[src/rtl/alu_serial_ctrl.sv]
// alu_serial_ctrl - bit-serial sequencer wrapped around a 1-bit ALU slice.
// Captures two WIDTH-bit operands plus opsel/mode/carry-in on start.
// Feeds the slice one bit pair per cycle, LSB first.
// Collects the result bits and the final carry.
// Optional feature macro: ALU_SERIAL_ZERO_FLAG_EN (registered result==0 flag).
module alu_serial_ctrl #(
   parameter int WIDTH = 8
) (
   input  logic             clk,
   input  logic             rst_n,
   input  logic             start,
   input  logic [WIDTH-1:0] a,
   input  logic [WIDTH-1:0] b,
   input  logic [2:0]       opsel_in,
   input  logic             mode_in,
   input  logic             cin_in,
   output logic             busy,
   output logic             done,
   output logic [WIDTH-1:0] result,
   output logic             cout,
   output logic             zero,
   output logic             slice_op1,
   output logic             slice_op2,
   output logic             slice_cin,
   output logic [2:0]       slice_opsel,
   output logic             slice_mode,
   input  logic             slice_result,
   input  logic             slice_cout
);

   localparam int CNT_W = $clog2(WIDTH + 1);

   typedef enum logic [1:0] {S_IDLE, S_SHIFT, S_DONE} state_t;

   state_t           r_state;
   state_t           w_next;
   logic [WIDTH-1:0] r_a;
   logic [WIDTH-1:0] r_b;
   logic [2:0]       r_opsel;
   logic             r_mode;
   logic             r_carry;
   logic [CNT_W-1:0] r_count;
   logic [WIDTH-2:0] r_res_sh;
   logic [WIDTH-1:0] r_result;
   logic             r_cout;
   logic             w_start_acc;
   logic             w_last;
   logic [WIDTH-1:0] w_assembled;

   assign w_start_acc = (r_state == S_IDLE) && start;
   assign w_last      = (r_state == S_SHIFT) && (r_count == CNT_W'(WIDTH - 1));
   // The current slice bit enters at the MSB; earlier bits have already
   // moved down, so on the final edge bit i lines up with operand bit i.
   assign w_assembled = {slice_result, r_res_sh};

   // State register
   always_ff @(posedge clk or negedge rst_n) begin
      if (!rst_n) r_state <= S_IDLE;
      else        r_state <= w_next;
   end

   // Next-state logic: start is only looked at in IDLE, DONE always returns
   always_comb begin
      w_next = r_state;
      unique case (r_state)
         S_IDLE:  if (start) w_next = S_SHIFT;
         S_SHIFT: if (w_last) w_next = S_DONE;
         S_DONE:  w_next = S_IDLE;
         default: w_next = S_IDLE;
      endcase
   end

   // Output decode: slice bit lanes are forced low outside SHIFT
   always_comb begin
      busy      = 1'b0;
      done      = 1'b0;
      slice_op1 = 1'b0;
      slice_op2 = 1'b0;
      slice_cin = 1'b0;
      unique case (r_state)
         S_SHIFT: begin
            busy      = 1'b1;
            slice_op1 = r_a[0];
            slice_op2 = r_b[0];
            slice_cin = r_carry;
         end
         S_DONE: begin
            busy = 1'b1;
            done = 1'b1;
         end
         default: ;
      endcase
   end

   // Operand/carry/count capture on start, then shift once per SHIFT edge
   always_ff @(posedge clk or negedge rst_n) begin
      if (!rst_n) begin
         r_a      <= '0;
         r_b      <= '0;
         r_opsel  <= '0;
         r_mode   <= 1'b0;
         r_carry  <= 1'b0;
         r_count  <= '0;
         r_res_sh <= '0;
      end else if (w_start_acc) begin
         r_a      <= a;
         r_b      <= b;
         r_opsel  <= opsel_in;
         r_mode   <= mode_in;
         r_carry  <= cin_in;
         r_count  <= '0;
         r_res_sh <= '0;
      end else if (r_state == S_SHIFT) begin
         r_a      <= r_a >> 1;
         r_b      <= r_b >> 1;
         r_carry  <= slice_cout;
         r_count  <= r_count + CNT_W'(1);
         r_res_sh <= w_assembled[WIDTH-1:1];
      end
   end

   // Visible result/carry change only on the final SHIFT edge, so they
   // stay stable from DONE until the next operation completes
   always_ff @(posedge clk or negedge rst_n) begin
      if (!rst_n) begin
         r_result <= '0;
         r_cout   <= 1'b0;
      end else if (w_last) begin
         r_result <= w_assembled;
         r_cout   <= slice_cout;
      end
   end

   assign result      = r_result;
   assign cout        = r_cout;
   assign slice_opsel = r_opsel;
   assign slice_mode  = r_mode;

`ifdef ALU_SERIAL_ZERO_FLAG_EN
   logic r_zero;

   // Zero flag follows the result; an accepted start clears it
   always_ff @(posedge clk or negedge rst_n) begin
      if (!rst_n)           r_zero <= 1'b0;
      else if (w_start_acc) r_zero <= 1'b0;
      else if (w_last)      r_zero <= (w_assembled == '0);
   end

   assign zero = r_zero;
`else
   assign zero = 1'b0;
`endif

endmodule

[config.mk]
export PLATFORM = ihp-sg13g2
export DESIGN_NAME = alu_serial_ctrl
export DESIGN_NICKNAME = d
export VERILOG_FILES = /design/src/rtl/alu_serial_ctrl.sv
export SDC_FILE = /design/constraint.sdc
export NUM_CORES = 1
export LEC_CHECK = 0
export BUFFER_PORTS_ARGS = -buffer_cell sg13g2_buf_1
export CORE_MARGIN = 25
export CORE_UTILIZATION = 54
export CTS_CLUSTER_DIAMETER = 50
export CTS_CLUSTER_SIZE = 8
export DETAILED_ROUTE_END_ITERATION = 8
export HOLD_SLACK_MARGIN = 0.08
export PLACE_DENSITY = 0.81
export SYNTH_ARGS = -nofsm -noshare
export SYNTH_HDL_FRONTEND = slang
export SYNTH_SLANG_ARGS = --single-unit
[constraint.sdc]
create_clock -name clk -period 1.3 [get_ports clk]
set_clock_uncertainty 0.1 [all_clocks]
set_input_delay 0.325 -clock clk [delete_from_list [all_inputs] [get_ports clk]]
set_output_delay 0.325 -clock clk [all_outputs]
set_load 0.02 [all_outputs]
==> results of run 1 <==
[final timing paths]
kind / to / slack [ns]
worst max register to register: r_res_sh[3] / 0.05
worst min register to register: result[2] / 0.22
max in group asynchronous: r_a[0] / 0.53
min in group asynchronous: result[5] / 0.40
worst min-delay path: slice_opsel[2] / 0.19
worst max-delay path: slice_op1 / 0.03
[final cells by class]
type | instances | area share [%]
tie | 1 | 0.1774
clock inverter | 5 | 0.6652
clock buffer | 9 | 3.193
inverter | 4 | 0.5322
multi-input combinational | 105 | 29.40
timing repair buffer | 76 | 14.46
sequential | 43 | 51.57
[placed cells by master, fill, tap and decap left out, types with 2 or more instances in the layout]
master	n
a22oi_1	32
nor2b_2	2
buf_2	4
buf_8	2
buf_4	9
o21ai_1	22
mux2_1	15
nand2_1	3
buf_1	70
dfrbpq_1	41
nand2b_1	2
inv_1	9
and2_1	11
dfrbpq_2	2
a21o_1	8
or2_1	2
[logic make-up after synthesis]
family | Yosys count | synth area share [%]
buffers and inverters | 19 | 5.434
DFF | 43 | 60.08
and+or+nand+nor | 26 | 7.193
other | 1 | 0.2070
AOI/OAI and AO/OA | 63 | 18.75
muxes | 16 | 8.332
[what timing repair did]
| action | CTS | global route |
|---|---|---|
| setup endpoints to repair | 4 | 4 |
| hold buffers | 0 | 0 |
| pin swaps | 0 | 1 |
| setup buffers | 3 | 5 |
| resized for setup | 2 | 6 |
[state kept, by name (all words and copies together) (netlist names)]
signal and cells:
r_a 8, r_count 4, slice_opsel 3, result 8
r_res_sh 7, slice_mode 1, cout 1, r_carry 1
r_state 2, r_b 8
[power breakdown]
part / internal [mW] / switching (mW)
combinational: 0.564 / 0.665
clock: 0.266 / 0.293
sequential: 2.54 / 0.246
[stage by stage]
stage                     setup WS (ns)  cell area [µm²]  setup TNS [ns]
after detailed placement        0.09066             3848               0
after global placement           0.1345             3848               0
after global routing           -0.03111             4091         -0.1064
after floorplan                  0.1024             3507               0
after CTS                       0.02075             4032               0
final                           0.02680             4091               0
[routing by layer]
| metal | vias up | track usage, % |
|---|---|---|
| Metal5 | - | 0 |
| Metal4 | 0 | 0 |
| Metal3 | 37 | 8.100 |
| Metal2 | 719 | 15.67 |
| Metal1 | 796 | - |
==> flow_summary.yaml, run 1 <==
outcome:
  status: "completed"
synth:
  synth_top_cell_area_share_pct: 60.08
  synth_top_cell_by_area: "dfrbpq_1"
  yosysMostFrequentCell: "dfrbpq_1"
  synthTopCellsByCount: "dfrbpq_1, a22oi_1, o21ai_1"
  synthesis.nets: 194
  syn_area_um2: 3507
  syn_area_per_cell_um2: 20.88
  synth_ff_type: "dfrbpq_1"
  ys_seq_elements: 43
  yosys_warnings: 1
  ys_types: 24
  yosysSeqAreaShare_pct: 60.08
  synth.area.top_cells: "dfrbpq_1, a22oi_1, mux2_1"
  netlist_instances: 168
power:
  power-per-cell-area_nw_per_um2: 1119
  p_leak_nw: 144.3
  total_power_mw: 4.577
  peakVddDrop_mv: 6.606
global_routing:
  grtUsageTotal_pct: 5.724
  antenna_found_initial: 0
  grt_pass1_vias: 1568
  gr-total-overflow: 0
  grt_max_degree: 9
  grt_pass1_wl_um: 10920
route:
  dr.pass1.iters: 4
  first_iter_violations: 128
  wl_metal2_um: 3952
  num_vias: 1552
  ant_nets: 0
  wl_metal3_um: 2944
  wl_metal4_um: 156
  drcViolationCount: 0
  wl_per_cell_um: 29.02
  highest_layer: "Metal4"
  wirelength_um: 7053
  via_per_inst: 6.387
timing:
  drv_fanout: 0
  worst_pin_slew_ns: 0.2289
  hold_viol_final: 0
  relSlewSlack_pct: 90.87
  finalSetupViolCount: 0
  min_period_ns: 1.273
  timing.hold.ws_ns: 0.1859
  post-route-period-util_pct: 97.94
  fmax_mhz: 785.4
  slew_viol_final: 0
floorplanning:
  io_pins: 45
  die_w_um: 130.6
  core_um2: 6024
  dieArea_um2: 17050
  num_tap_cells: 0
  rows: 20
  chipHeight_um: 130.6
  initial_core_util_pct: 58.22
place:
  io_buffers: 43
  dp.cells: 221
  gp_congestion: 0.5639
  dp_hpwl_um: 5227
setup_path:
  cp.depth: 3
  r2r_cells: 7
  timing.critical_path.buf_inv: 1
  r2r_start: "r_state[0]"
  worstPathMaxFanout: 7
  end_kind: "primary output"
  max_stage_delay_ns: 0.20
  crit_slowest_cell: "dfrbpq_2"
  cp-start-kind: "register"
  path_cells: "nor2b_2 > and2_1 > buf_8"
  crit_path_start: "r_state[0]"
  crit_type: "register to primary output"
  worstPathRequired_ns: 0.88
  cp_top_family: "simple AND/OR/NAND/NOR gates"
  cp.arrival_ns: 0.85
cells_and_area:
  regArea_um2: 2110
  diodes: 0
  multiInputGateArea_um2: 1203
  n_fill_cell: 289
  layout-drive-gt1-share_pct: 9.053
  syn_to_final_growth_pct: 16.66
  stdcell_count: 243
  utilization_pct: 67.92
  nets: 266
cts:
  cts_sinks: 43
  root_buffer: "buf_4"
  tritoncts: "built"
  htree_levels: 3
  clk_path_buf_depth: 2
  clkTransAtPathRegs_ns: 0.04
  cts_made_buffers: 9
  clk_latency_ns: 0.23
hold_path:
  hold_path_class: "input pin to register"
  worstHoldStart: "opsel_in[2]"
  holdPathStages: 2
run:
  cap_violations: 0
(Power assumes the default switching activity.)
==> run 2, diff against run 1 <==
clock period = 1.2 ns   (was 1.3 ns; I/O delays follow)
==> run 2 against run 1 <==
Net effect: the run now ends with negative setup slack unresolved; die area stayed put; combinational power up 16%; setup slack got worse by 0.053 ns; non-clock buffer count is 2 lower; via count up 0.84%; sequential power increased by 7.9%; register-to-register slack worse by 0.05 ns; clock-buffer cell count unchanged; cell area is 1.7% higher; critical endpoint is now busy; largest cell class unchanged.
==> flow_summary.yaml, run 2 (synthesis gave the netlist of run 1 again) <==
route:
  num_vias: 1565
  via_per_inst: 6.494
  wl_metal3_um: 2762
  wl_per_cell_um: 29.09
  wl_metal4_um: 231
  dr.pass1.iters: 4
  drcViolationCount: 0
  first_iter_violations: 66
  wirelength_um: 7011
  wl_metal2_um: 4017
  ant_nets: 0
setup_path:
  crit_type: "register to primary output"
  worstPathMaxFanout: 4
  cp-start-kind: "register"
  cp.arrival_ns: 0.83
  crit_slowest_cell: "dfrbpq_2"
  end_kind: "primary output"
  worstPathRequired_ns: 0.80
  max_stage_delay_ns: 0.19
  path_cells: "buf_1 > nor2b_2 > or2_1 > buf_8"
power:
  pwr-share-seq_pct: 59.7
  p_sw_share_pct: 25.99
  p_comb_share_pct: 28.3
  internal-power_mw: 3.735
  pwr-share-clk_pct: 12.0
  peakVddDrop_mv: 7.381
  p_leak_nw: 143.9
  total_power_mw: 5.047
  power.net_switching_mw: 1.312
  power-per-cell-area_nw_per_um2: 1213
floorplanning:
  num_tap_cells: 0
  io_pins: 45
  chipHeight_um: 130.6
  die_w_um: 130.6
  rows: 20
  dieArea_um2: 17050
  core_um2: 6024
  initial_core_util_pct: 58.22
cells_and_area:
  nets: 264
  syn_to_final_growth_pct: 18.68
  layout_commonest_cell: "buf_1"
  n_fill_cell: 278
  diodes: 0
  layout-drive-gt1-share_pct: 15.77
  final_cell_mix: "buf_1, dfrbpq_1, a22oi_1, o21ai_1, mux2_1"
  stdcell_count: 241
cts:
  cts_made_buffers: 9
  root_buffer: "buf_4"
  clkTransAtPathRegs_ns: 0.05
  clk_latency_ns: 0.22
  tritoncts: "built"
  cts_hold_buf: 0
  cts_sinks: 43
  htree_levels: 3
  clk_path_buf_depth: 2
place:
  dpl_worst_slack_ns: 0.02039
  dp.cells: 221
  dp_hpwl_um: 5364
  gp_congestion: 0.5514
  io_buffers: 43
global_routing:
  antenna_found_initial: 0
  grt_pass1_vias: 1618
  gr-total-overflow: 0
  grt_pass1_wl_um: 10980
  grt_max_degree: 9
  grtUsageTotal_pct: 5.649
outcome:
  status: "complete, but fails checks"
  violations: "negative setup slack"
hold_path:
  hold_path_class: "input pin to register"
timing:
  drv_fanout: 0
  rsz0062_at_grt: "yes"
  worst_pin_slew_ns: 0.2321
  timing.hold.ws_ns: 0.1625
  relSlewSlack_pct: 90.74
  fmax_mhz: 815.4
  min_period_ns: 1.226
  fin_ws_ns: -0.02638
  finalSetupViolCount: 5
  hold_viol_final: 0
  post-route-period-util_pct: 102.2
  slew_viol_final: 0
run:
  cap_violations: 0
==> run 2: cell types whose count changed in the layout (fill, tap and decap cells not counted) <==
cell | before | now
buf_1 | 70 | 54
buf_2 | 4 | 13
buf_8 | 2 | 5
buf_4 | 9 | 11
inv_1 | 9 | 8
inv_2 | 0 | 1
nor2b_1 | 1 | 0
nor2b_2 | 2 | 3
==> run 2: repair_timing <==
action	CTS	global route
resized for setup	9	10
setup endpoints to repair	5	24
setup buffers	4	3
pin swaps	2	1
==> run 2: metal layers <==
layer   part of all wire, %  GRT usage (%)
Metal5                    0              0
Metal4                  3.3              0
Metal3                   39          7.958
Metal2                   57          15.51
==> run 2: stage by stage <==
stage / TNS (ns) / utilization, % / instance area [µm²]
after floorplan: 0 / - / 3507
after global placement: 0 / 64.40 / 3879
after detailed placement: 0 / 64.40 / 3879
after CTS: -0.07394 / 68.19 / 4108
after global routing: -0.8403 / 69.10 / 4162
final: -0.08037 / 69.10 / 4162
==> run 2: path summary, 6_finish.rpt <==
path | startpoint | endpoint | slack (ns) | cells after the start
worst max-delay path | r_state[0] | busy | -0.03 | 4
worst min-delay path | mode_in | slice_mode | 0.16 | 2
worst max register to register | r_state[0] | result[6] | 0 | 5
worst min register to register | r_a[7] | r_a[7] | 0.21 | 2
max in group asynchronous | rst_n | r_b[7] | 0.47 | 2
min in group asynchronous | rst_n | slice_mode | 0.23 | 1
==> run 2: power groups by stage <==
| stage | combinational (mW) | clock, mW | sequential (mW) |
|---|---|---|---|
| 2_1_floorplan | 0.806 | 0 | 3.07 |
| 3_3_place_gp | 1.18 | 0 | 3.01 |
| 3_5_place_dp | 1.24 | 0 | 3.05 |
| 4_1_cts | 1.34 | 0.615 | 3.01 |
| 5_1_grt | 1.56 | 0.679 | 3.07 |
| 6_report | 1.43 | 0.605 | 3.01 |
==> run 2: cell type report <==
cell class	count	area (µm²)	share of cell area [%]
sequential	43	2110	50.70
multi-input combinational	105	1207	28.99
timing repair buffer	74	656.8	15.78
clock buffer	9	130.6	3.139
clock inverter	5	27.22	0.6539
inverter	4	23.59	0.5667
tie	1	7.258	0.1744
==> run 2: critical path, delay by kind of cell, from the launching register on <==
family | cells | cell delay, ns
flip-flops | 1 | 0.19
AND/OR/NAND/NOR | 2 | 0.19
buffers and inverters | 2 | 0.23
